===== src/rtl/ifu_pkg.sv =====
// Shared types and constants for the instruction fetch unit.
package ifu_pkg;

  localparam logic [31:0] RESET_PC = 32'h0000_3000;
  localparam logic [31:0] EXC_PC   = 32'h0000_4180;

  // Fetch control states.
  typedef enum logic [1:0] {
    StIdle,
    StFetch,
    StValid,
    StDrain
  } ifu_state_e;

  // Next-PC source select.
  typedef enum logic [2:0] {
    NpcSeq,
    NpcBr,
    NpcJ,
    NpcJr,
    NpcExc
  } npc_sel_e;

  // Clear the byte offset of a register-supplied target.
  function automatic logic [31:0] word_align(input logic [31:0] addr);
    return {addr[31:2], 2'b00};
  endfunction

endpackage


===== src/rtl/ifu_if.sv =====
// Instruction memory request/response bundle.
interface ifu_if;
  logic        imem_req;
  logic [31:0] imem_addr;
  logic        imem_ack;
  logic [31:0] imem_rdata;

  modport master (
    output imem_req,
    output imem_addr,
    input  imem_ack,
    input  imem_rdata
  );

  modport slave (
    input  imem_req,
    input  imem_addr,
    output imem_ack,
    output imem_rdata
  );
endinterface


===== src/rtl/ifu_npc.sv =====
// Combinational next-PC selector.
module ifu_npc
  import ifu_pkg::*;
#(
  parameter logic [31:0] ExcPc = EXC_PC
) (
  input  logic [31:0] pc4_i,
  input  logic [31:0] eximm_i,
  input  logic [25:0] jtarget_i,
  input  logic [31:0] jr_addr_i,
  input  npc_sel_e    sel_i,
  output logic [31:0] npc_o
);

  // Pick the target; branch offset is the word-scaled immediate, wrapping mod 2^32.
  always_comb begin
    npc_o = pc4_i;
    unique case (sel_i)
      NpcSeq:  npc_o = pc4_i;
      NpcBr:   npc_o = pc4_i + {eximm_i[29:0], 2'b00};
      NpcJ:    npc_o = {pc4_i[31:28], jtarget_i, 2'b00};
      NpcJr:   npc_o = word_align(jr_addr_i);
      NpcExc:  npc_o = ExcPc;
      default: npc_o = pc4_i;
    endcase
  end

endmodule


===== src/rtl/ifu.sv =====
// Instruction fetch unit: PC, single-outstanding imem handshake, instruction register.
module ifu
  import ifu_pkg::*;
#(
  parameter logic [31:0] ResetPc = RESET_PC,
  parameter logic [31:0] ExcPc   = EXC_PC
) (
  input  logic         clk,
  input  logic         rst,
  input  logic         stall_i,
  input  logic         branch_i,
  input  logic [31:0]  eximm_i,
  input  logic         jump_i,
  input  logic [25:0]  jtarget_i,
  input  logic         jr_i,
  input  logic [31:0]  jr_addr_i,
  input  logic         flush_i,
  ifu_if.master        imem,
  output logic [31:0]  instr_o,
  output logic [31:0]  pc_o,
  output logic [31:0]  pc4_o,
  output logic [15:0]  imm_o,
  output logic         instr_valid_o
);

  ifu_state_e  state_q, state_d;
  logic [31:0] fetch_pc_q, fetch_pc_d;
  logic [31:0] instr_q, instr_d;
  logic [31:0] pc_q, pc_d;
  logic        instr_valid_q, instr_valid_d;

  npc_sel_e    npc_sel;
  logic        load_npc;
  logic [31:0] npc;
  logic [31:0] pc4;

  assign pc4 = pc_q + 32'd4;

  ifu_npc #(
    .ExcPc (ExcPc)
  ) u_npc (
    .pc4_i     (pc4),
    .eximm_i   (eximm_i),
    .jtarget_i (jtarget_i),
    .jr_addr_i (jr_addr_i),
    .sel_i     (npc_sel),
    .npc_o     (npc)
  );

  // Next-state, data capture and next-PC selection.
  always_comb begin
    state_d    = state_q;
    fetch_pc_d = fetch_pc_q;
    instr_d    = instr_q;
    pc_d       = pc_q;
    npc_sel    = NpcSeq;
    load_npc   = 1'b0;

    unique case (state_q)
      StIdle: begin
        state_d = StFetch;
        if (flush_i) begin
          npc_sel  = NpcExc;
          load_npc = 1'b1;
        end
      end
      StFetch: begin
        if (flush_i) begin
          // Without an ack the request must stay up unchanged until memory answers.
          if (imem.imem_ack) begin
            npc_sel  = NpcExc;
            load_npc = 1'b1;
          end else begin
            state_d = StDrain;
          end
        end else if (imem.imem_ack) begin
          instr_d = imem.imem_rdata;
          pc_d    = fetch_pc_q;
          state_d = StValid;
        end
      end
      StValid: begin
        if (flush_i) begin
          npc_sel  = NpcExc;
          load_npc = 1'b1;
          state_d  = StFetch;
        end else if (!stall_i) begin
          load_npc = 1'b1;
          state_d  = StFetch;
          if (jr_i) begin
            npc_sel = NpcJr;
          end else if (jump_i) begin
            npc_sel = NpcJ;
          end else if (branch_i) begin
            npc_sel = NpcBr;
          end else begin
            npc_sel = NpcSeq;
          end
        end
      end
      StDrain: begin
        if (imem.imem_ack) begin
          npc_sel  = NpcExc;
          load_npc = 1'b1;
          state_d  = StFetch;
        end
      end
      default: state_d = StIdle;
    endcase

    if (load_npc) begin
      fetch_pc_d = npc;
    end
    instr_valid_d = (state_d == StValid);
  end

  // State and datapath registers.
  always_ff @(posedge clk or posedge rst) begin
    if (rst) begin
      state_q       <= StIdle;
      fetch_pc_q    <= ResetPc;
      instr_q       <= '0;
      pc_q          <= ResetPc;
      instr_valid_q <= 1'b0;
    end else begin
      state_q       <= state_d;
      fetch_pc_q    <= fetch_pc_d;
      instr_q       <= instr_d;
      pc_q          <= pc_d;
      instr_valid_q <= instr_valid_d;
    end
  end

  assign imem.imem_req  = (state_q == StFetch) || (state_q == StDrain);
  assign imem.imem_addr = fetch_pc_q;
  assign instr_o        = instr_q;
  assign pc_o           = pc_q;
  assign pc4_o          = pc4;
  assign imm_o          = instr_q[15:0];
  assign instr_valid_o  = instr_valid_q;

endmodule

===== src/flat_wrapper.sv =====
// flat-port wrapper written by rule: the top's interface ports become plain ports
module ifu_flat import ifu_pkg::*;
#(
  parameter logic [31:0] ResetPc = RESET_PC,
  parameter logic [31:0] ExcPc   = EXC_PC
)
  (clk, rst, stall_i, branch_i, eximm_i, jump_i, jtarget_i, jr_i, jr_addr_i, flush_i, instr_o, pc_o, pc4_o, imm_o, instr_valid_o, imem_imem_req, imem_imem_addr, imem_imem_ack, imem_imem_rdata);
  ifu_if imem_i ();
  input  logic clk;
  input  logic rst;
  input  logic stall_i;
  input  logic branch_i;
  input  logic [31:0] eximm_i;
  input  logic jump_i;
  input  logic [25:0] jtarget_i;
  input  logic jr_i;
  input  logic [31:0] jr_addr_i;
  input  logic flush_i;
  output logic [31:0] instr_o;
  output logic [31:0] pc_o;
  output logic [31:0] pc4_o;
  output logic [15:0] imm_o;
  output logic instr_valid_o;
  output wire logic [$bits(imem_i.imem_req)-1:0] imem_imem_req;
  output wire logic [$bits(imem_i.imem_addr)-1:0] imem_imem_addr;
  input wire logic [$bits(imem_i.imem_ack)-1:0] imem_imem_ack;
  input wire logic [$bits(imem_i.imem_rdata)-1:0] imem_imem_rdata;
  assign imem_imem_req = imem_i.imem_req;
  assign imem_imem_addr = imem_i.imem_addr;
  assign imem_i.imem_ack = imem_imem_ack;
  assign imem_i.imem_rdata = imem_imem_rdata;
  ifu #(.ResetPc(ResetPc), .ExcPc(ExcPc)) u_core (.clk(clk), .rst(rst), .stall_i(stall_i), .branch_i(branch_i), .eximm_i(eximm_i), .jump_i(jump_i), .jtarget_i(jtarget_i), .jr_i(jr_i), .jr_addr_i(jr_addr_i), .flush_i(flush_i), .imem(imem_i), .instr_o(instr_o), .pc_o(pc_o), .pc4_o(pc4_o), .imm_o(imm_o), .instr_valid_o(instr_valid_o));
endmodule

===== config.mk =====
export PLATFORM = asap7
export DESIGN_NAME = ifu_flat
export DESIGN_NICKNAME = d
export VERILOG_FILES = /design/src/rtl/ifu_pkg.sv /design/src/rtl/ifu_if.sv /design/src/rtl/ifu_npc.sv /design/src/rtl/ifu.sv /design/src/flat_wrapper.sv
export SDC_FILE = /design/constraint.sdc
export NUM_CORES = 1
export LEC_CHECK = 0
export ABC_CLOCK_PERIOD_IN_PS = 615
export BUFFER_PORTS_ARGS = -buffer_cell BUFx2_ASAP7_75t_R
export CORE_MARGIN = 1
export CORE_UTILIZATION = 59
export CORNER = BC
export DETAILED_ROUTE_END_ITERATION = 16
export PLACE_DENSITY_LB_ADDON = 0.2
export RECOVER_POWER = 100
export SYNTH_ARGS = -nofsm -noshare
export SYNTH_HDL_FRONTEND = slang
export SYNTH_SLANG_ARGS = --single-unit

===== constraint.sdc =====
# times in ps, capacitances in fF
create_clock -name clk -period 615 [get_ports clk]
set_clock_uncertainty 5 [all_clocks]
set_input_delay 30.75 -clock clk [delete_from_list [all_inputs] [get_ports clk]]
set_output_delay 30.75 -clock clk [all_outputs]
set_load 5 [all_outputs]

===== asap7_excerpts/config.mk =====
# From asap7/config.mk (excerpt)
# A value set with ?= is a default, which the design's own settings replace.
export DONT_USE_CELLS          = *x1p*_ASAP7* *xp*_ASAP7*
export DONT_USE_CELLS          += SDF* ICG*
export IO_PLACER_H             ?= M4
export IO_PLACER_V             ?= M5
export PLACE_DENSITY ?= 0.60
export MIN_ROUTING_LAYER       ?= M2
export MIN_CLK_ROUTING_LAYER   ?= M4
export MAX_ROUTING_LAYER       ?= M7

===== asap7_excerpts/tech.lef =====
# From asap7/lef/asap7_tech_1x_201209.lef (excerpt)
LAYER M2
  TYPE ROUTING ;
  DIRECTION HORIZONTAL ;
  WIDTH 0.018 ;
  PITCH 0.045 0.036 ;
END M2
LAYER M3
  TYPE ROUTING ;
  DIRECTION VERTICAL ;
  PITCH 0.036 ;
  WIDTH 0.018 ;
END M3
LAYER M4
  TYPE ROUTING ;
  DIRECTION HORIZONTAL ;
  PITCH 0.048 ;
  WIDTH 0.024 ;
END M4
LAYER M5
  TYPE ROUTING ;
  DIRECTION VERTICAL ;
  PITCH 0.048 ;
  WIDTH 0.024 ;
END M5
LAYER M6
  TYPE ROUTING ;
  DIRECTION HORIZONTAL ;
  PITCH 0.064 ;
  WIDTH 0.032 ;
END M6
LAYER M7
  TYPE ROUTING ;
  DIRECTION VERTICAL ;
  PITCH 0.064 ;
  WIDTH 0.032 ;
  TYPE ROUTING ;
  DIRECTION VERTICAL ;
END M7
# From asap7/lef/asap7sc7p5t_28_R_1x_220121a.lef (excerpt)
SITE asap7sc7p5t
  CLASS CORE ;
  SIZE 0.054 BY 0.270 ;
END asap7sc7p5t

===== asap7_excerpts/setRC.tcl =====
# From asap7/setRC.tcl (excerpt)
# kohm/um and fF/um, for estimates until the routed wires are extracted.
set_layer_rc -layer M2 -resistance 4.62311E-02 -capacitance 1.84542E-01
set_layer_rc -layer M3 -resistance 3.63251E-02 -capacitance 1.53955E-01
set_layer_rc -layer M4 -resistance 2.03083E-02 -capacitance 1.89434E-01
set_layer_rc -layer M5 -resistance 1.93005E-02 -capacitance 1.71593E-01
set_layer_rc -layer M6 -resistance 1.18619E-02 -capacitance 1.76146E-01
set_layer_rc -layer M7 -resistance 1.25311E-02 -capacitance 1.47030E-01
set_wire_rc -signal -resistance 3.23151E-02 -capacitance 1.73323E-01
set_wire_rc -clock -resistance 5.13971E-02 -capacitance 1.44549E-01

===== asap7_excerpts/cells.lib =====
/* Parts of the Liberty data used for synthesis and timing (excerpt, values as in the source). It
   holds, for a selection of cell families, the type with the most instances after synthesis. Some
   cells of the worst setup path after layout are included. Some of that path's arcs have their
   delay table, in full. Of an arc's conditions, only those that set its delay on the path are kept.
   All files have the units and conditions of the first. Other cells, attributes and tables are
   omitted. */
/* asap7/lib/NLDM/asap7sc7p5t_AO_RVT_FF_nldm_211120.lib.gz */
library (asap7sc7p5t_AO_RVT_FF_nldm_211120) {
  delay_model : table_lookup;
  capacitive_load_unit (1,ff);
  leakage_power_unit : "1pW";
  time_unit : "1ps";
  voltage_unit : "1V";
  nom_temperature : 0;
  nom_voltage : 0.77;
  operating_conditions (PVT_0P77V_0C) {
    process : 1;
    temperature : 0;
    voltage : 0.77;
  }
  lu_table_template (delay_template_7x7_x1) {
    variable_1 : input_net_transition;
    variable_2 : total_output_net_capacitance;
  }
  cell (AOI211x1_ASAP7_75t_R) {
    area : 0.17496;
    pin (Y) {
      direction : output;
      function : "(!A1 * !B * !C) + (!A2 * !B * !C)";
      timing () {
        related_pin : "B";
        timing_sense : negative_unate;
        timing_type : combinational;
        when : "(!A1 * A2 * !C)";
        cell_rise (delay_template_7x7_x1) {
          index_1 ("5, 10, 20, 40, 80, 160, 320");
          index_2 ("0.72, 1.44, 2.88, 5.76, 11.52, 23.04, 46.08");
          values ( \
            "9.34377, 12.1395, 17.6404, 28.5354, 50.2681, 93.6737, 180.503", \
            "10.4852, 13.2972, 18.8207, 29.7336, 51.4898, 94.9293, 181.749", \
            "12.3582, 15.5187, 21.1629, 32.1186, 53.8118, 97.3441, 184.162", \
            "15.0348, 18.7888, 25.3818, 36.9332, 58.7543, 102.183, 188.991", \
            "18.7279, 23.4425, 31.3286, 45.1184, 68.4211, 111.756, 198.486", \
            "24.017, 29.9978, 40.1711, 57.068, 84.7081, 131.072, 218.229", \
            "31.5209, 39.2544, 52.1239, 73.6015, 108.132, 162.845, 256.548" \
          );
        }
      }
    }
    pin (A1) {
      direction : input;
      capacitance : 0.91577;
      rise_capacitance : 0.9071;
      fall_capacitance : 0.91577;
    }
    pin (A2) {
      direction : input;
      capacitance : 0.997;
      rise_capacitance : 0.981187;
      fall_capacitance : 0.997;
    }
    pin (B) {
      direction : input;
      capacitance : 0.975073;
      rise_capacitance : 0.958762;
      fall_capacitance : 0.975073;
    }
    pin (C) {
      direction : input;
      capacitance : 1.05968;
      rise_capacitance : 1.05968;
      fall_capacitance : 1.05803;
    }
  }
}
/* asap7/lib/NLDM/asap7sc7p5t_INVBUF_RVT_FF_nldm_220122.lib.gz */
library (asap7sc7p5t_INVBUF_RVT_FF_nldm_211120) {
  cell (INVx1_ASAP7_75t_R) {
    area : 0.04374;
    leakage_power () {
      value : 32.6162;
    }
    pin (Y) {
      direction : output;
      function : "!A";
    }
    pin (A) {
      direction : input;
      capacitance : 0.683716;
      rise_capacitance : 0.683678;
      fall_capacitance : 0.683716;
    }
  }
}
/* asap7/lib/NLDM/asap7sc7p5t_OA_RVT_FF_nldm_211120.lib.gz */
library (asap7sc7p5t_OA_RVT_FF_nldm_211120) {
  lu_table_template (delay_template_7x7_x1) {
    variable_1 : input_net_transition;
    variable_2 : total_output_net_capacitance;
  }
  cell (OA211x2_ASAP7_75t_R) {
    area : 0.11664;
    pin (Y) {
      direction : output;
      function : "(A1 * B * C) + (A2 * B * C)";
      timing () {
        related_pin : "B";
        timing_sense : positive_unate;
        timing_type : combinational;
        when : "(A1 * A2 * C)";
        cell_fall (delay_template_7x7_x1) {
          index_1 ("5, 10, 20, 40, 80, 160, 320");
          index_2 ("1.44, 2.88, 5.76, 11.52, 23.04, 46.08, 92.16");
          values ( \
            "25.5709, 28.4498, 33.0229, 40.6906, 54.6497, 81.6411, 135.344", \
            "27.1545, 30.0301, 34.6137, 42.2793, 56.2518, 83.2508, 136.919", \
            "30.2822, 33.1619, 37.7473, 45.4664, 59.4371, 86.4662, 140.152", \
            "37.2423, 40.0897, 44.6696, 52.339, 66.1468, 93.1346, 146.809", \
            "48.6831, 51.7503, 56.5542, 64.3494, 78.3568, 105.297, 158.872", \
            "65.2794, 68.6959, 73.9071, 82.1731, 96.3258, 123.216, 176.919", \
            "90.0987, 93.9446, 99.7867, 108.586, 123.282, 150.49, 204.032" \
          );
        }
      }
    }
    pin (A1) {
      direction : input;
      capacitance : 0.541166;
      rise_capacitance : 0.536639;
      fall_capacitance : 0.541166;
    }
    pin (A2) {
      direction : input;
      capacitance : 0.570419;
      rise_capacitance : 0.570067;
      fall_capacitance : 0.570419;
    }
    pin (B) {
      direction : input;
      capacitance : 0.437017;
      rise_capacitance : 0.437017;
      fall_capacitance : 0.430291;
    }
    pin (C) {
      direction : input;
      capacitance : 0.447261;
      rise_capacitance : 0.447261;
      fall_capacitance : 0.439142;
    }
  }
  cell (OA21x2_ASAP7_75t_R) {
    area : 0.10206;
    leakage_power () {
      value : 118.393;
    }
    pin (Y) {
      direction : output;
      function : "(A1 * B) + (A2 * B)";
    }
    pin (A1) {
      direction : input;
      capacitance : 0.618357;
      rise_capacitance : 0.61012;
      fall_capacitance : 0.618357;
    }
    pin (A2) {
      direction : input;
      capacitance : 0.64849;
      rise_capacitance : 0.64849;
      fall_capacitance : 0.648421;
    }
    pin (B) {
      direction : input;
      capacitance : 0.636321;
      rise_capacitance : 0.636321;
      fall_capacitance : 0.629252;
    }
  }
}
/* asap7/lib/NLDM/asap7sc7p5t_SIMPLE_RVT_FF_nldm_211120.lib.gz */
library (asap7sc7p5t_SIMPLE_RVT_FF_nldm_250407) {
  cell (OR3x1_ASAP7_75t_R) {
    area : 0.08748;
    cell_leakage_power : 72.8067;
    leakage_power () {
      value : 72.8067;
    }
    pin (Y) {
      direction : output;
      function : "(A) + (B) + (C)";
    }
    pin (A) {
      direction : input;
      capacitance : 0.653695;
      rise_capacitance : 0.653695;
      fall_capacitance : 0.652467;
    }
    pin (B) {
      direction : input;
      capacitance : 0.613187;
      rise_capacitance : 0.60146;
      fall_capacitance : 0.613187;
    }
    pin (C) {
      direction : input;
      capacitance : 0.646268;
      rise_capacitance : 0.633163;
      fall_capacitance : 0.646268;
    }
  }
}
/* asap7/lib/NLDM/asap7sc7p5t_SEQ_RVT_FF_nldm_220123.lib */
library (asap7sc7p5t_SEQ_RVT_FF_nldm_220123) {
  cell (DFFASRHQNx1_ASAP7_75t_R) {
    area : 0.37908;
    leakage_power () {
      value : 190.671;
    }
    pin (QN) {
      direction : output;
      function : "IQN";
    }
    pin (CLK) {
      direction : input;
      capacitance : 0.503152;
      rise_capacitance : 0.503152;
      fall_capacitance : 0.502958;
    }
    pin (D) {
      direction : input;
      capacitance : 0.623429;
      rise_capacitance : 0.623429;
      fall_capacitance : 0.620511;
    }
    pin (RESETN) {
      direction : input;
      capacitance : 0.802909;
      rise_capacitance : 0.802909;
      fall_capacitance : 0.800303;
    }
    pin (SETN) {
      direction : input;
      capacitance : 1.16446;
      rise_capacitance : 1.16211;
      fall_capacitance : 1.16446;
    }
    ff (IQN,IQNN) {
      clear : "!SETN";
      clocked_on : "CLK";
      next_state : "!D";
      preset : "!RESETN";
    }
  }
}

* Word level (Yosys, flattened, before mapping)
Cells that the tools add are included.
** Word-level totals
- Bits in registers :: 99
- Input bits :: 130
- Output and inout bits :: 146
- Word-level logic and storage cells :: 42
** Cells by class
- Add/sub/neg operators :: 2
- Equal/unequal tests :: 8
- Mux-type cells :: 23
- Bitwise logic cells :: 1
- Reductions and logical operators :: 3
** Operator list (number)
- $pmux W32 S4 :: 1
- $add A32 B3 Y32 const B :: 1
- $add A32 B32 Y32 :: 1
- $mux W3 :: 7
- $mux W2 :: 6
- $pmux W3 S4 :: 1
- $pmux W2 S4 :: 1
- $eq A2 B2 Y1 const B :: 3
- $eq A3 B2 Y1 const B :: 2
- $mux W1 :: 6
- $pmux W1 S4 :: 1
- $eq A3 B1 Y1 const B :: 1
- $eq A3 B3 Y1 const B :: 1
- $reduce_and A3 Y1 :: 1
- $eq A2 B1 Y1 const B :: 1
- $logic_not A2 Y1 :: 1
- $logic_or A1 B1 Y1 :: 1
- $not A1 Y1 :: 1

* Logic depth before layout (Yosys ltp)
- Word-level depth :: 8
- Depth in mapped cells :: 15
- Gate-level depth less buffers :: 14

* Hierarchy
Synthesis repeated with hierarchy kept, for this count alone.
** Unflattened totals
- Cell total of the unflattened synthesis :: 999
- Area, all modules :: 124.192 sq um
** Modules (own cells, without submodules)
- ifu :: times used 1, cells an instance 534, area an instance 73.235 sq um, seq. area each 37.529 sq um
- ifu_npc :: times used 1, cells an instance 465, area an instance 50.957 sq um, seq. area each 0.000 sq um

* Worst setup path before layout
No wires, ideal clock.
- Kind :: register to register
- Start :: reg u_core.pc_q[2], in the netlist u_core.pc_o[2]
- End :: reg u_core.fetch_pc_q[21], in the netlist u_core.imem.imem_addr[21]
- Setup time :: 14.7 ps
- Data arrival time :: 385.4 ps
- Required time :: 595.3 ps
- Slack :: 209.8 ps
- Cell stages (with the launch flop) :: 16
- Buffers on the path :: 1
- Clock period less this slack :: 405.2 ps
- Path through :: DFFASRHQNx1 BUFx4f NOR3x1 NOR2x1 INVx1 FAx1 AND3x1 OR4x1 OA22x2 AO32x1 OAI21x1 AO31x2 OA31x2 XNOR2x2 AO221x1 OA21x2
** On the way
- Word-level cells in the longest chain between the ends :: 3
** Ends and longest elaborated chain
- start: declaration :: line ifu.sv:29 : logic [31:0] pc_q, pc_d;
- start signal: assignment :: line ifu.sv:123 : pc_q <= ResetPc;
- start signal: assignment :: line ifu.sv:129 : pc_q <= pc_d;
- $add A32 B3 Y32 :: line ifu.sv:37 : assign pc4 = pc_q + 32'd4;
- net pc4_o[4] :: line flat_wrapper.sv:21 : output logic [31:0] pc4_o;
- $add A32 B32 Y32 :: line ifu_npc.sv:20 : NpcBr: npc_o = pc4_i + {eximm_i[29:0], 2'b00};
- $pmux W32 S4 :: line ifu_npc.sv:18 : unique case (sel_i)
- end signal: assignment :: line ifu.sv:121 : fetch_pc_q <= ResetPc;
- end signal: assignment :: line ifu.sv:127 : fetch_pc_q <= fetch_pc_d;
- end: declaration :: line ifu.sv:27 : logic [31:0] fetch_pc_q, fetch_pc_d;
The timed path passes the listed nets, and every way through them passes these cells.
A chain may end at the register's enable or synchronous reset.

* Worst setup path after layout
- Start :: reg u_core.pc_q[2], in the netlist u_core.pc_o[2]
- End :: reg u_core.fetch_pc_q[31], in the netlist u_core.imem.imem_addr[31]
** On the way
- Word-level cells in the longest chain between the ends :: 3
** Ends and longest elaborated chain (line)
- $add A32 B3 Y32 (*) :: ifu.sv:37
- $add A32 B32 Y32 :: ifu_npc.sv:20
- $pmux W32 S4 (*) :: ifu_npc.sv:18
Mark *: on every way between the ends. The rest lies on a longest branch, timed or not.

* Cells and area after synthesis, for the excerpt's cell types
** Instances and area
- INVx1 :: number 134, total area 5.861 sq um
- OA21x2 :: number 111, total area 11.329 sq um
- DFFASRHQNx1 :: number 99, total area 37.529 sq um
- OR3x1 :: number 90, total area 7.873 sq um
- OA211x2 :: number 16, total area 1.866 sq um
- AOI211x1 :: number 8, total area 1.400 sq um
- other types (42) :: number 495, total area 58.772 sq um
- all cells :: number 953, total area 124.630 sq um

* Cell delays on the worst setup path of the routed design
With extracted wires. A load is pins plus wire; the timer also models wire resistance, so a delay can differ from the table's value at that load.
** Launch
- Kind :: register to register
- Launch clock arrival :: 51.6 ps
** Arc by arc
- DFFASRHQNx1 :: arc CLK->QN, transitions rise->fall, input wire delay 0.0 ps, input slew 27.6 ps, output load 9.28 fF, cell delay 70.6 ps
- OR5x1 :: arc A->Y, transitions fall->fall, input wire delay 2.8 ps, input slew 61.9 ps, output load 16.72 fF, cell delay 78.7 ps
- OR2x2 :: arc A->Y, transitions fall->fall, input wire delay 4.8 ps, input slew 97.9 ps, output load 7.11 fF, cell delay 38.0 ps
- OR3x1 :: arc B->Y, transitions fall->fall, input wire delay 2.5 ps, input slew 26.3 ps, output load 10.98 fF, cell delay 48.9 ps
- NOR2x2 :: arc A->Y, transitions fall->rise, input wire delay 2.7 ps, input slew 63.2 ps, output load 2.67 fF, cell delay 16.0 ps
- XNOR2x2 :: arc B->Y, transitions rise->fall, input wire delay 0.2 ps, input slew 19.2 ps, output load 2.26 fF, cell delay 28.9 ps
- INVx1 :: arc A->Y, transitions fall->rise, input wire delay 0.2 ps, input slew 11.1 ps, output load 4.53 fF, cell delay 17.1 ps
- XNOR2x2 :: arc B->Y, transitions rise->fall, input wire delay 0.5 ps, input slew 30.1 ps, output load 3.81 fF, cell delay 32.8 ps
- AND4x1 :: arc C->Y, transitions fall->fall, input wire delay 0.3 ps, input slew 15.2 ps, output load 2.75 fF, cell delay 19.8 ps
- OA211x2 :: arc B->Y, transitions fall->fall, input wire delay 0.3 ps, input slew 16.5 ps, output load 1.10 fF, cell delay 28.5 ps
- AOI211x1 :: arc B->Y, transitions fall->rise, input wire delay 0.1 ps, input slew 10.2 ps, output load 1.77 fF, cell delay 14.6 ps
- AND4x1 :: arc B->Y, transitions rise->rise, input wire delay 0.2 ps, input slew 22.6 ps, output load 0.72 fF, cell delay 23.6 ps
- OR3x1 :: arc A->Y, transitions rise->rise, input wire delay 0.1 ps, input slew 12.9 ps, output load 0.78 fF, cell delay 12.1 ps
** End of the path
- Data arrival time :: 496.0 ps
- Required time :: 648.3 ps
- Slack :: 152.4 ps

==> summary.txt <==
Finish
  – Nets: 1442
  – Ant diodes: 0
  – Final Cell Area: 152 µm²
  – Filler instances: 1122
  – P&R area growth vs syn: 21.9%
  – Share of layout cells above drive strength 1: 0.476

Timing
  – RSZ-0062 raised after global routing: no
  – Final worst path period share: 0.752
  – Hold Fails Final Rpt: 0
  – WHS: 3.34 ps
  – Fin. max-slew vios: 65
  – Worst-margin pin slew: 403 ps
  – Final min period: 463 ps
  – Setup_tns: 0 ps
  – Relative slew slack: -0.258
  – Maximum clock frequency: 2160 MHz
  – Final setup fails: 0
  – Setup WS post-layout: 152 ps

Synthesis
  – Post-synth top flop: DFFASRHQNx1
  – Post-synthesis compound-gate area fraction: 0.277
  – Sequential share of the synthesized area: 0.301
  – Synthesis Warnings: 1
  – Mean Syn Cell Area: 0.131 µm²
  – Largest family of logic cells by synthesized area: compound AO/OA/AOI/OAI gates
  – Xor and xnor fraction of the mapped netlist area: 0.105
  – Adder-Cell Fraction of Synth Area: 0.0264
  – Simple-gate share of the synthesized area: 0.198
  – Asr flop ratio synth: 1.00
  – Synth Cell Area: 125 µm²
  – Distinct cells, synth: 48
  – Synth Register Bits: 99
  – Post-Syn Instances: 953

Global routing
  – GRT Util Overall: 0.143
  – Number of global-route vias before repair: 9763
  – First-pass GRT wire length: 5090 µm
  – Total grt overflow: 0
  – Largest net degree at the start of global routing: 70

Detailed routing
  – Vias per inst: 7.72
  – Vias: 11000
  – Remaining DRCs: 0
  – WL final: 3320 µm
  – Initial drt markers: 277
  – First drt pass iteration count: 4
  – Post-DRT Antenna Nets: 0
  – WL/cell: 2.34 µm

Power
  – Worst IR drop on VDD: 3700 µV
  – Sw Share: 0.476
  – Sequential fraction of design power: 0.207
  – Power Density: 14200 nW/µm²
  – Internal Power: 1.13 mW
  – Lkg Pwr: 82.3 nW
  – Logic pwr share: 0.723
  – Clock network fraction of total power: 0.070
  – Switching power: 1.03 mW

Critical path
  – Worst path top cell family by delay: simple AND/OR/NAND/NOR gates
  – Crit path cell chain: OR5x1 > OR2x2 > OR3x1 > NOR2x2 > XNOR2x2 > INVx1 > XNOR2x2 > AND4x1 > OA211x2 > AOI211x1 > AND4x1 > OR3x1
  – R2r worst-path depth: 12
  – R2R setup slack: 152 ps
  – CP Max Fanout: 16
  – CP Buf/Inv Count: 1
  – Arrival @ worst endpoint: 496 ps
  – Max stage delay cell, worst path: OR5x1
  – Setup CP Type: reg -> reg
  – Reg-to-reg endpoint: u_core.imem.imem_addr[31]
  – CP max stage delay: 79 ps
  – Reg-to-Reg Start: u_core.pc_o[2]
  – Startpoint Class: flop
  – CP Capture Type: flop
  – Crit path required time: 648 ps

Place
  – Post-DP HPWL: 2490 µm
  – PortBufs: 271
  – Pre-CTS worst setup slack: 171 ps
  – Global placer's final weighted congestion: 0.586
  – DP Area: 147 µm²

Floorplanning
  – Die area: 273 µm²
  – Initial Utilization: 0.602
  – Core area: 207 µm²
  – IO Count: 276
  – Die width: 16.5 µm
  – Row count: 53
  – Chip Height: 16.5 µm

Worst hold path
  – Worst Hold Launch: stall_i
  – Hold worst-path end: u_core.state_q[1]
  – Hold Crit Class: in -> reg
  – Hold Path Cell Cnt: 4

Clock tree
  – CTS tree: built
  – Clock H-tree levels: 3
  – Clock-pin slew on the worst setup and hold paths: 28 ps
  – Clock tree buffer depth: 2
  – CTS Buf Count: 9
  – CTS Sinks: 99
  – Root cell of the clock tree: BUFx4
  – Clock Latency Late Sink: 54 ps

Run status
  – Failing checks: capacitance limit, slew limit
  – Status: finished, violations left

Run
  – Max Cap Viol: 1
## how the worst max path moves through the flow
stage | depth (start not counted) | to | startpoint | slack [ps]
floorplan | 15 | u_core.imem.imem_addr[21] | u_core.pc_o[2] | 210
global placement | 12 | u_core.imem.imem_addr[31] | u_core.pc_o[2] | 174
detailed placement | 12 | u_core.imem.imem_addr[31] | u_core.pc_o[2] | 171
CTS | 12 | u_core.imem.imem_addr[31] | u_core.pc_o[2] | 164
global route | 12 | u_core.imem.imem_addr[31] | u_core.pc_o[2] | 146
finish | 12 | u_core.imem.imem_addr[31] | u_core.pc_o[2] | 152
## tightest hold or removal path, stage by stage
cell and delay, ps:
BUFx2 12, NAND2x1 9, OAI22x1 6, AO22x1 14
## flip-flops by register name (all words and copies together), names as in the netlist
name / flops
u_core.imem.imem_addr: 32
u_core.state_q: 2
u_core.instr_valid_o: 1
u_core.instr_o: 32
u_core.pc_o: 32
## synth_stat cells (8+ instances only)
master         n  area share
INVx1        134       0.047
AOI211x1       8       0.011
AND2x2        20       0.014
AND4x1         9      0.0074
AND3x1        31       0.022
XOR2x2        18       0.023
AO21x1        38       0.027
XNOR2x2       56       0.072
DFFASRHQNx1   99        0.30
BUFx2         61       0.036
OR3x1         90       0.063
OA211x2       16       0.015
OAI21x1       12       0.011
OR4x1         20       0.016
AO221x1       52       0.061
NOR3x1         9       0.012
OR2x2         19       0.013
AOI21x1       12       0.011
MAJx2         22       0.023
OA21x2       111       0.091
NAND2x1       20       0.014
NOR2x1        20       0.014
## cell usage in the layout (no fill, tap or decap), drive strengths merged
cell type	instances
OAI21	12
DFFASRHQN	99
AOI221	1
AOI21	12
AND2	24
XOR2	19
NOR2	23
AOI22	5
OAI22	1
OR4	21
AOI211	8
MAJ	22
FA	2
NOR3	9
CKINVDC	4
INV	141
AO21	40
NAND3	5
BUF	325
NAND2	20
OA211	16
AO32	3
OR2	21
OR3	90
XNOR2	62
OA22	6
AO22	4
AND3	31
AO211	3
AO31	5
AO221	52
OR5	4
AND4	9
OA21	111
OA31	6
TIEHI	99
## area by class of cell
cell class / count / area (µm²) / share of cell area
tie: 99 / 4.33 / 0.0285
tap: 106 / 3.09 / 0.0203
clock buffer: 9 / 0.919 / 0.00605
clock inverter: 7 / 1.63 / 0.0108
timing repair buffer: 316 / 23.1 / 0.152
inverter: 138 / 6.04 / 0.0397
sequential: 99 / 37.5 / 0.247
multi-input combinational: 647 / 75.2 / 0.495
## metrics by stage
stage	utilization	instances	total power, mW
3_5_place_dp	0.709	1363	2.00
5_1_grt	0.733	1421	2.22
2_1_floorplan	-	1051	1.74
6_report	0.733	1421	2.16
4_1_cts	0.736	1420	2.16
3_3_place_gp	0.708	1362	1.99
## power by group through the flow
stage          Clock [mW]  Sequential [mW]  Combinational (mW)
3_3_place_gp            0            0.451                1.54
2_1_floorplan           0            0.434                1.31
5_1_grt             0.158            0.452                1.61
3_5_place_dp            0            0.453                1.55
6_report            0.152            0.447                1.56
4_1_cts             0.152            0.445                1.56
## what timing repair did
item / CTS / global route
endpoints found under the hold margin: 39 / 3
setup buffers: 0 / 0
gates resized for setup: 0 / 0
hold buffers: 41 / 1
endpoints found under the setup margin: 0 / 0
## metal layers
metal / GRT usage / part of all wire / up-vias / wire length [µm]
M3: 0.291 / 0.49 / 1011 / 1630
M4: 0.0432 / 0.14 / 192 / 449
M5: 0.0415 / 0.044 / 0 / 145
M7: 0 / 0 / - / 0
M1: - / - / 3934 / -
M6: 0 / 0 / 0 / 0
M2: 0.323 / 0.33 / 5840 / 1100
## cells by family after synthesis
kind of cell,Yosys count
buf+inv,206
flops,99
xor+xnor,81
other cells,1
simple gates,257
fa+ha+maj,24
compound gates,285
No activity file was read; power rests on OpenSTA's default activity.
